==> config.mk <==
export PLATFORM = ihp-sg13g2
export DESIGN_NAME = alu_arbiter
export DESIGN_NICKNAME = d
export VERILOG_FILES = /design/src/rtl/alu_arbiter.sv
export SDC_FILE = /design/constraint.sdc
export NUM_CORES = 1
export LEC_CHECK = 0
export ABC_AREA = 1
export BUFFER_PORTS_ARGS = -buffer_cell sg13g2_buf_2
export CAP_MARGIN = 20
export CORE_ASPECT_RATIO = 1.25
export CORE_UTILIZATION = 50
export DETAILED_ROUTE_END_ITERATION = 16
export PLACE_DENSITY = 0.93
export SETUP_SLACK_MARGIN = 0.2
export SLEW_MARGIN = 20
export SYNTH_ARGS = -nofsm -noshare
export SYNTH_HDL_FRONTEND = slang
export SYNTH_SLANG_ARGS = --single-unit
==> constraint.sdc <==
create_clock -name clk -period 1.1 [get_ports clk]
set_clock_uncertainty 0.05 [all_clocks]
set_input_delay 0.055 -clock clk [delete_from_list [all_inputs] [get_ports clk]]
set_output_delay 0.055 -clock clk [all_outputs]
set_load 0.1 [all_outputs]
==> src/rtl/alu_arbiter.sv <==
// Round-robin arbiter that shares one combinational ALU between two requesters. The result is valid 2 cycles after accept.
// A pending response holds rsp_* stable and blocks new grants until rsp_ready is seen.
module alu_arbiter #(
   parameter int WIDTH = 32
) (
   input  logic             clk,
   input  logic             rst,
   input  logic             req0_valid,
   output logic             req0_ready,
   input  logic [2:0]       req0_op,
   input  logic [WIDTH-1:0] req0_a,
   input  logic [WIDTH-1:0] req0_b,
   input  logic             req1_valid,
   output logic             req1_ready,
   input  logic [2:0]       req1_op,
   input  logic [WIDTH-1:0] req1_a,
   input  logic [WIDTH-1:0] req1_b,
   output logic [2:0]       alu_op,
   output logic [WIDTH-1:0] alu_a,
   output logic [WIDTH-1:0] alu_b,
   input  logic [WIDTH-1:0] alu_r,
   output logic             rsp_valid,
   input  logic             rsp_ready,
   output logic             rsp_id,
   output logic [WIDTH-1:0] rsp_data,
   output logic             rsp_err
);

   typedef enum logic [1:0] {
      IDLE = 2'd0,
      EXEC = 2'd1,
      RESP = 2'd2
   } state_t;

   state_t           r_state;
   state_t           w_next;
   logic             r_rr;
   logic [2:0]       r_op;
   logic [WIDTH-1:0] r_a;
   logic [WIDTH-1:0] r_b;
   logic             r_id;
   logic [WIDTH-1:0] r_rsp_data;
   logic             r_rsp_id;
   logic             r_rsp_err;
   logic             w_grant0;
   logic             w_grant1;
   logic             w_grant;

   // With both valid the pointer picks; a lone valid always wins.
   assign w_grant0 = (r_state == IDLE) && !rst && req0_valid && (!req1_valid || !r_rr);
   assign w_grant1 = (r_state == IDLE) && !rst && req1_valid && (!req0_valid ||  r_rr);
   assign w_grant  = w_grant0 || w_grant1;

   always_ff @(posedge clk) begin
      if (rst) begin
         r_state <= IDLE;
      end else begin
         r_state <= w_next;
      end
   end

   always_comb begin
      w_next = r_state;
      case (r_state)
         IDLE:    if (w_grant) w_next = EXEC;
         EXEC:    w_next = RESP;
         RESP:    if (rsp_ready) w_next = IDLE;
         default: w_next = IDLE;
      endcase
   end

   always_comb begin
      req0_ready = w_grant0;
      req1_ready = w_grant1;
      rsp_valid  = (r_state == RESP);
   end

   always_ff @(posedge clk) begin
      if (rst) begin
         r_rr       <= 1'b0;
         r_op       <= 3'd0;
         r_a        <= '0;
         r_b        <= '0;
         r_id       <= 1'b0;
         r_rsp_data <= '0;
         r_rsp_id   <= 1'b0;
         r_rsp_err  <= 1'b0;
      end else begin
         if (w_grant) begin
            r_op <= w_grant1 ? req1_op : req0_op;
            r_a  <= w_grant1 ? req1_a  : req0_a;
            r_b  <= w_grant1 ? req1_b  : req0_b;
            r_id <= w_grant1;
            r_rr <= !w_grant1;
         end
         if (r_state == EXEC) begin
            // Opcode 111 has no ALU meaning, so whatever alu_r shows is discarded.
            r_rsp_data <= (r_op == 3'b111) ? '0 : alu_r;
            r_rsp_err  <= (r_op == 3'b111);
            r_rsp_id   <= r_id;
         end
      end
   end

   assign alu_op   = r_op;
   assign alu_a    = r_a;
   assign alu_b    = r_b;
   assign rsp_id   = r_rsp_id;
   assign rsp_data = r_rsp_data;
   assign rsp_err  = r_rsp_err;

endmodule

==> impl_metrics.yaml, run 1 <==
placement:
  hpwlAfterDp_um: 22200
  pre_cts_slack_ns: -0.0932
  numPlacedInstances: 1095
  io_buffers: 274
  place.gp.congestion: 0.592
  placed_cell_area_sq_mm: 0.0143
run:
  cap_violations: 0
critical_path:
  cpPeakStageDelay_ns: 0.19
  cp_cell_sequence: "nor2_2 > nand2_2 > buf_2 > buf_8 > buf_2 > buf_8 > nor3_2 > nor2_2 > a21oi_2"
  critPathLaunch: "r_state[0]"
  r2r-end: "alu_b[21]"
  ff2ff_path_depth: 9
  startpoint_type: "flip-flop"
  r2r_slack_ns: -0.07
  cp-endpoint: "alu_b[21]"
  worstPathRequired_ns: 1.21
  critPathMaxFanout: 8
  worstSetupPathType: "reg -> reg"
  cp.arrival_ns: 1.28
  critPathCaptureType: "flip-flop"
  rr_startpoint: "r_state[0]"
  crit_slowest_cell: "dfrbpq_2"
timing:
  timing.hold.ws_ns: 0.0111
  tns_ns: -1.52
  drv_fanout: 1
  finalHoldViolCount: 0
  worst_slack_ns: -0.0732
  rsz0062_at_grt: "true"
  finalCriticalPeriod_ns: 1.17
  tightest_slew_ns: 0.268
  setup_violations: 53
  drv_slew: 0
  max-slew-margin-rel: 0.893
  fin_crit_sh: 1.07
  fmax_mhz: 852
cts:
  numCtsBuffers: 17
  clk_pin_slew_ns: 0.03
  h-tree-depth: 4
  cts.sinks: 105
  cts_buffer_depth: 2
  clkLatencyLatePin_ns: 0.29
  cts_tree: "built"
  cts_root_buf: "buf_8"
drt:
  wl_per_cell_um: 34.3
  totalWireLength_um: 44800
  drtPass1Iterations: 5
  postRouteAntennaNets: 0
  vias: 7924
  drcViolationCount: 0
  drtIter0Drc: 871
  vias_per_cell: 6.07
global_routing:
  grt_pass1_wl_um: 59300
  antenna_found_initial: 0
  grt_pass1_vias: 7376
  track_usage: 0.163
  grt_max_degree: 17
  grt_overflow: 0
cells_and_area:
  layout.cells.non_filler: 1306
  final_net_count: 1465
  areaGrowthSynthToFinish_pct: 79.1
  antenna_cells: 0
  drive_gt1_frac: 0.491
  fin_area_sq_mm: 0.0196
power_and_ir_drop:
  p_per_area_mw_per_mm2: 652
  p_seq_frac: 0.445
  ir_drop_uv: 12000
  switching_share: 0.274
  p_comb_frac: 0.280
  leakagePower_uw: 0.385
  p_clk_frac: 0.275
  p_int_uw: 9280
  p_switching_uw: 3510
floorplanning:
  initial_core_util: 0.511
  row_count: 43
  die_h_um: 200
  dieArea_sq_mm: 0.0336
  ios: 275
  coreArea_sq_mm: 0.0215
  taps: 0
  die_w_um: 167
logic_synthesis:
  yosys_warnings: 1
  ys_seq_area_frac: 0.470
  synthCells: 679
  netlist_area_sq_mm: 0.0110
  syn_avg_cell_area_sq_um: 16.1
  synth-main-ff-cell: "dfrbpq_1"
  synth_cell_type_count: 26
  synth_seq_cells: 105
min_path:
  hold_path_class: "in -> reg"
status:
  status: "complete, but fails checks"
  violations: "fanout limit, setup timing"
[logic make-up (layout without fill, tap and decap cells)]
logic type	after synthesis	in the layout	share of synthesized area
AO/OA/AOI/OAI	108	108	0.120
buffers and inverters	139	662	0.131
flip-flops	105	105	0.470
other	1	105	0.000663
AND/OR/NAND/NOR	326	326	0.278
[synth_stat cells (3+ instances only)]
library cell  number  area, sq um
buf_16             8          363
nor2b_2           60          762
a22oi_1           32          347
buf_8              8          189
o21ai_1            3         27.2
inv_1             79          430
nor2_2            18          196
nor2_1            94          682
buf_1             12         87.1
dfrbpq_1         105         5140
nor3_1            59          535
nand2_1            7         50.8
buf_2             17          154
buf_4             12          174
a21oi_2           52          755
nand2_2           10          109
nand3_1           68          617
nor2b_1            7         63.5
a21oi_1           21          191
[cell type report]
| type | count | area, sq um |
|---|---|---|
| tie | 105 | 762 |
| clock inverter | 7 | 38.1 |
| fill | 455 | 1840 |
| timing repair buffer | 549 | 7460 |
| multi-input combinational | 434 | 4930 |
| sequential | 105 | 5150 |
| inverter | 82 | 472 |
| clock buffer | 24 | 800 |
[critical path: cells and delay by family, from the launching register on]
| kind | cells | cell delay (ns) |
|---|---|---|
| buf+inv | 4 | 0.35 |
| simple gates | 4 | 0.34 |
| flops | 1 | 0.19 |
| compound gates | 1 | 0.09 |
[flip-flops by register name, indices dropped and copies added, names as in the netlist]
name      flops
rsp_id        1
rsp_err       1
alu_op        3
alu_a        32
rsp_data     32
r_rr          1
r_state       2
r_id          1
alu_b        32
[cell usage in the layout (no fill, tap or decap), drive strengths merged, types with 32 or more instances in the layout]
master / instances
nor2b: 67
dlygate4sd3: 143
nor2: 112
nor3: 60
dfrbpq: 105
a22oi: 32
tiehi: 105
a21oi: 73
nand3: 68
buf: 430
inv: 89
[power by group through the flow]
stage          Sequential (uW)  Clock (uW)  Combinational [uW]
2_1_floorplan             6650           0                 958
3_3_place_gp              5700           0                2450
3_5_place_dp              5710           0                2490
4_1_cts                   5660        3430                3180
5_1_grt                   5700        3640                3710
6_report                  5690        3510                3580
[metrics by stage]
step,utilization,power [uW]
floorplan,-,7600
global placement,0.664,8150
detailed placement,0.664,8200
CTS,0.885,12300
global route,0.914,13100
finish,0.914,12800
[repair_timing]
item,4_1_cts,5_1_grt
setup endpoints to repair,105,108
endpoints found under the hold margin,96,1
hold buffers,142,1
resized for setup,189,66
setup buffers,20,17
pin swaps,39,44
[per-layer routing]
layer	GRT usage	vias to the layer above	routed length (um)
Metal1	-	3440	-
Metal2	0.450	3799	22300
Metal3	0.209	675	16500
Metal4	0.0304	10	6010
Metal5	0	-	32
[worst min-delay path by stage]
stage                     from            to  slack (ns)  cells after the start
global route        req0_b[25]     alu_b[25]       0.003                      5
finish               req0_b[3]      alu_b[3]        0.01                      5
detailed placement   alu_r[24]  rsp_data[24]        0.20                      3
CTS                  req1_b[9]      alu_b[9]     0.00007                      4
global placement     alu_r[27]  rsp_data[27]        0.19                      3
floorplan            alu_r[22]  rsp_data[22]        0.13                      2
(Power assumes the default switching activity.)
==> run 2: changes to the inputs <==
- clock period: 1.1 -> 1.15 ns (I/O delays scaled with it)
==> run 2 against run 1 <==
Compared with the run above: the flow finishes with violations (hold timing, fanout limit, setup timing); clock power shrank 5%; maximum frequency rose by 0.59%; worst setup slack gained 0.057 ns; sequential cell count unchanged; final area down 0.80%; largest cell class unchanged; non-clock buffer count shrank 11; highest routed layer unchanged; sequential power down 4.2%; critical path type unchanged; hold slack lost 0.012 ns; count of clock-buffer cells in the layout rose by 1; first-iteration DRC count fell by 0.34%; global-route usage down 0.31 points; critical endpoint is now alu_a[18]; die area stayed put.
==> impl_metrics.yaml, run 2 (synthesis gave the netlist of run 1 again) <==
status:
  status: "complete, but fails checks"
  violations: "hold timing, fanout limit, setup timing"
timing:
  drv_slew: 0
  timing.hold.ws_ns: -0.00139
  fmax_mhz: 857
  fin_crit_sh: 1.01
  rsz0062_at_grt: "true"
  finalCriticalPeriod_ns: 1.17
  max-slew-margin-rel: 0.891
  tightest_slew_ns: 0.272
  drv_fanout: 1
  finalHoldViolCount: 1
  worst_slack_ns: -0.0163
  setup_violations: 5
drt:
  drtPass1Iterations: 5
  vias: 7949
  metal2_length_um: 22500
  wl_metal3_um: 15800
  drcViolationCount: 0
  drtIter0Drc: 868
  postRouteAntennaNets: 0
  vias_per_cell: 6.13
  wl_per_cell_um: 34.4
  routed-wl-metal4_um: 6230
  totalWireLength_um: 44600
min_path:
  worstHoldPathCells: 4
  min_to: "alu_op[2]"
  hp-start: "req1_op[2]"
  hold_path_class: "in -> reg"
placement:
  hpwlAfterDp_um: 23000
  io_buffers: 274
  place.gp.congestion: 0.575
  numPlacedInstances: 1095
cts:
  clk_pin_slew_ns: 0.03
  h-tree-depth: 4
  cts_tree: "built"
  clkLatencyLatePin_ns: 0.29
  cts_root_buf: "buf_8"
  cts_buffer_depth: 2
  cts.sinks: 105
  numCtsBuffers: 17
cells_and_area:
  layout.cells.non_filler: 1296
  areaGrowthSynthToFinish_pct: 77.6
  mostFrequentLayoutCell: "buf_2"
  drive_gt1_frac: 0.499
  antenna_cells: 0
  final_net_count: 1454
  final_cell_mix: "buf_2, dlygate4sd3_1, tiehi, dfrbpq_1, inv_1"
power_and_ir_drop:
  p_seq_frac: 0.447
  p_comb_frac: 0.279
  p_clk_frac: 0.274
  switching_share: 0.273
  p_per_area_mw_per_mm2: 627
  ir_drop_uv: 10000
  p_switching_uw: 3330
  leakagePower_uw: 0.382
  p_int_uw: 8860
critical_path:
  rr_startpoint: "r_state[1]"
  r2r-end: "alu_a[18]"
  critPathMaxFanout: 7
  worstSetupPathType: "reg -> reg"
  ff2ff_path_depth: 8
  worstPathRequired_ns: 1.26
  cp.arrival_ns: 1.27
  startpoint_type: "flip-flop"
  r2r_slack_ns: -0.02
  critPathCaptureType: "flip-flop"
  critPathLaunch: "r_state[1]"
floorplanning:
  initial_core_util: 0.511
  row_count: 43
  dieArea_sq_mm: 0.0336
  taps: 0
  ios: 275
  coreArea_sq_mm: 0.0215
  die_h_um: 200
  die_w_um: 167
run:
  cap_violations: 0
global_routing:
  grt_pass1_vias: 7310
  grt_overflow: 0
  grt_max_degree: 17
  track_usage: 0.160
  antenna_found_initial: 0
  grt_pass1_wl_um: 58400
==> run 2: cell count changes in the layout (fill, tap and decap cells not counted), moves of 2 or more <==
cell	before	now
dlygate4sd3_1	143	135
buf_2	291	294
buf_8	33	30
nor3_1	18	15
nor3_2	42	45
buf_1	49	47
==> run 2: worst max-delay path by stage <==
stage                               to  cells after the start
after floorplan              alu_a[11]                      7
after global placement     rsp_data[3]                      7
after detailed placement  rsp_data[22]                      7
after CTS                    alu_a[20]                      8
after global routing         alu_a[17]                      8
final                        alu_a[18]                      8
==> run 2: power by group through the flow <==
stage               clock, uW  combinational [uW]  sequential, uW
floorplan                   0                 900            6360
global placement            0                2360            5450
detailed placement          0                2400            5460
CTS                      3320                2980            5420
global route             3490                3520            5460
finish                   3340                3410            5450
==> run 2: timing repair <==
action                                 in CTS  in global routing
gates cloned                                0                  0
setup endpoints to repair                 105                107
setup buffers                              22                 12
gates resized for setup                   146                114
pin swaps                                  34                 43
endpoints found under the hold margin      91                  2
hold buffers                              133                  2
==> run 2: routing by layer <==
metal | up-vias | GRT usage | part of all wire
Metal2 | 3792 | 0.454 | 0.51
Metal3 | 724 | 0.196 | 0.35
Metal5 | - | 0 | 0.0012
Metal1 | 3419 | - | -
Metal4 | 14 | 0.0292 | 0.14
==> run 2: stage by stage <==
step / setup slack, ns / power [uW] / TNS [ns] / instance area (sq um) / utilization
6_report: -0.0163 / 12200 / -0.0447 / 19500 / 0.907
5_1_grt: -0.0880 / 12500 / -1.50 / 19500 / 0.907
4_1_cts: 0.0583 / 11700 / 0 / 18500 / 0.861
3_5_place_dp: 0.0199 / 7860 / 0 / 14200 / 0.663
3_3_place_gp: 0.0901 / 7810 / 0 / 14200 / 0.663
2_1_floorplan: -0.0797 / 7260 / -0.619 / 11700 / -
==> run 2: layout make-up <==
type / count / area, sq um
tie: 105 / 762
inverter: 82 / 466
sequential: 105 / 5150
timing repair buffer: 538 / 7270
multi-input combinational: 434 / 4970
clock buffer: 25 / 807
fill: 493 / 1990
clock inverter: 7 / 38.1
==> run 2: critical path, stage by stage (launching register included) <==
cell and delay, ns:
dfrbpq_2 0.20, nor3_2 0.14, nand2_2 0.14, buf_2 0.13
buf_16 0.09, buf_8 0.07, nor2b_1 0.08, nor2_1 0.05
a21oi_1 0.08
==> run 3: changes to the inputs <==
- CORE_UTILIZATION: 50 -> 51
- CTS_BUF_LIST: unset -> sg13g2_buf_4 sg13g2_buf_8
- GPL_TIMING_DRIVEN: unset -> 0
- PLACE_DENSITY: 0.93 -> unset
- PLACE_DENSITY_LB_ADDON: unset -> 0.25
==> run 3 against run 2 <==
Compared with the run above: the flow finishes with violations (fanout limit, setup timing); critical path depth grew 2; final cell count shrank 6.6%; worst setup slack lost 0.060 ns; global-route usage shrank 2.4 points; power shrank 11%; sequential cell count is the same; critical path type unchanged; highest routed layer unchanged.
==> impl_metrics.yaml, run 3 (synthesis gave the netlist of run 1 again) <==
status:
  status: "complete, but fails checks"
  violations: "fanout limit, setup timing"
min_path:
  hold_path_class: "in -> reg"
drt:
  drcViolationCount: 0
  vias: 6645
  drtPass1Iterations: 5
  totalWireLength_um: 36000
  postRouteAntennaNets: 0
  routed-wl-metal4_um: 2290
  metal2_length_um: 19500
  highest_layer: "Metal5"
  wl_metal3_um: 14200
  vias_per_cell: 5.49
  wl_per_cell_um: 29.8
  drtIter0Drc: 360
timing:
  setup_violations: 44
  drv_slew: 0
  fin_crit_sh: 1.07
  worst_slack_ns: -0.0764
  max-slew-margin-rel: 0.871
  finalCriticalPeriod_ns: 1.23
  fmax_mhz: 815
  rsz0062_at_grt: "true"
  finalHoldViolCount: 0
  tightest_slew_ns: 0.323
  drv_fanout: 1
cts:
  clkLatencyLatePin_ns: 0.23
  clk_pin_slew_ns: 0.04
  cts_tree: "built"
  cts_buffer_depth: 2
  cts.sinks: 105
  h-tree-depth: 4
  numCtsBuffers: 17
  cts_root_buf: "buf_8"
global_routing:
  grt_overflow: 0
  grt_max_degree: 17
  grt_pass1_wl_um: 49800
  track_usage: 0.136
  antenna_found_initial: 0
  grt_pass1_vias: 6458
power_and_ir_drop:
  p_per_area_mw_per_mm2: 602
  ir_drop_uv: 8640
  leakagePower_uw: 0.378
floorplanning:
  ios: 275
  initial_core_util: 0.529
  die_w_um: 166
  row_count: 42
  die_h_um: 199
  dieArea_sq_mm: 0.0330
  taps: 0
  coreArea_sq_mm: 0.0207
cells_and_area:
  final_cell_mix: "buf_2, tiehi, dfrbpq_1, inv_1, nand3_1"
  fin_util: 0.866
  areaGrowthSynthToFinish_pct: 63.9
  final_net_count: 1370
  fin_area_sq_mm: 0.0180
  mostFrequentLayoutCell: "buf_2"
  drive_gt1_frac: 0.531
  antenna_cells: 0
placement:
  io_buffers: 273
  hpwlAfterDp_um: 23100
  placed_cell_area_sq_mm: 0.0146
  place.gp.congestion: 0.584
run:
  cap_violations: 0
critical_path:
  worstPathRequired_ns: 1.20
  startpoint_type: "flip-flop"
  critPathMaxFanout: 5
  critPathCaptureType: "flip-flop"
  cp.arrival_ns: 1.28
  worstSetupPathType: "reg -> reg"
run 3: per-stage QoR:
step	worst slack (ns)	total power (uW)	instances	hold slack [ns]	TNS [ns]
finish	-0.0764	10800	1210	0.0359	-0.585
global route	-0.113	11100	1210	0.0153	-3.46
CTS	0.0131	10500	1201	0.0174	0
detailed placement	-0.612	7940	1109	0.196	-31.74
global placement	0.0951	7830	1056	0.189	0
floorplan	-0.0797	7260	783	0.131	-0.619
run 3: power breakdown:
part           internal [uW]  total, uW  switching [uW]
registers               5310       5420             112
clock network           1110       2110             997
logic                   1330       3270            1940
total                   7760      10800            3050
run 3: path summary, 6_finish.rpt:
check	cells past startpoint	slack, ns	from	to
worst max-delay path	10	-0.08	r_state[0]	rsp_data[0]
worst min-delay path	4	0.04	req1_a[10]	alu_a[10]
worst max register to register	10	-0.08	r_state[0]	rsp_data[0]
worst min register to register	2	0.26	alu_b[23]	alu_b[23]
run 3: timing repair:
item	CTS	global route
resized for setup	196	78
hold buffers	35	0
pin swaps	48	44
endpoints found under the setup margin	102	106
setup buffers	27	9
endpoints found under the hold margin	37	0
run 3: area by class of cell:
type                            count  area (sq um)
Buffer                             57          1280
Clock buffer                       17           401
Clock inverter                     13          70.8
Fill cell                         649          2770
Inverter                           82           475
Multi-Input combinational cell    434          4820
Sequential cell                   105          5150
Tie cell                          105           762
Timing Repair Buffer              397          4980
run 3: worst max-delay path: stages (launching register included):
cell and delay [ns]:
dfrbpq_2 0.22, buf_8 0.09, nand2_2 0.06, buf_8 0.09, inv_8 0.02, and2_1 0.09
buf_8 0.10, buf_2 0.08, buf_2 0.08, a22oi_1 0.11, nor2_2 0.09
run 3: routing by layer:
| layer | global-route usage | vias up |
|---|---|---|
| Metal4 | 0.0146 | 6 |
| Metal3 | 0.188 | 279 |
| Metal2 | 0.366 | 3117 |
| Metal5 | 0 | - |
| Metal1 | - | 3243 |
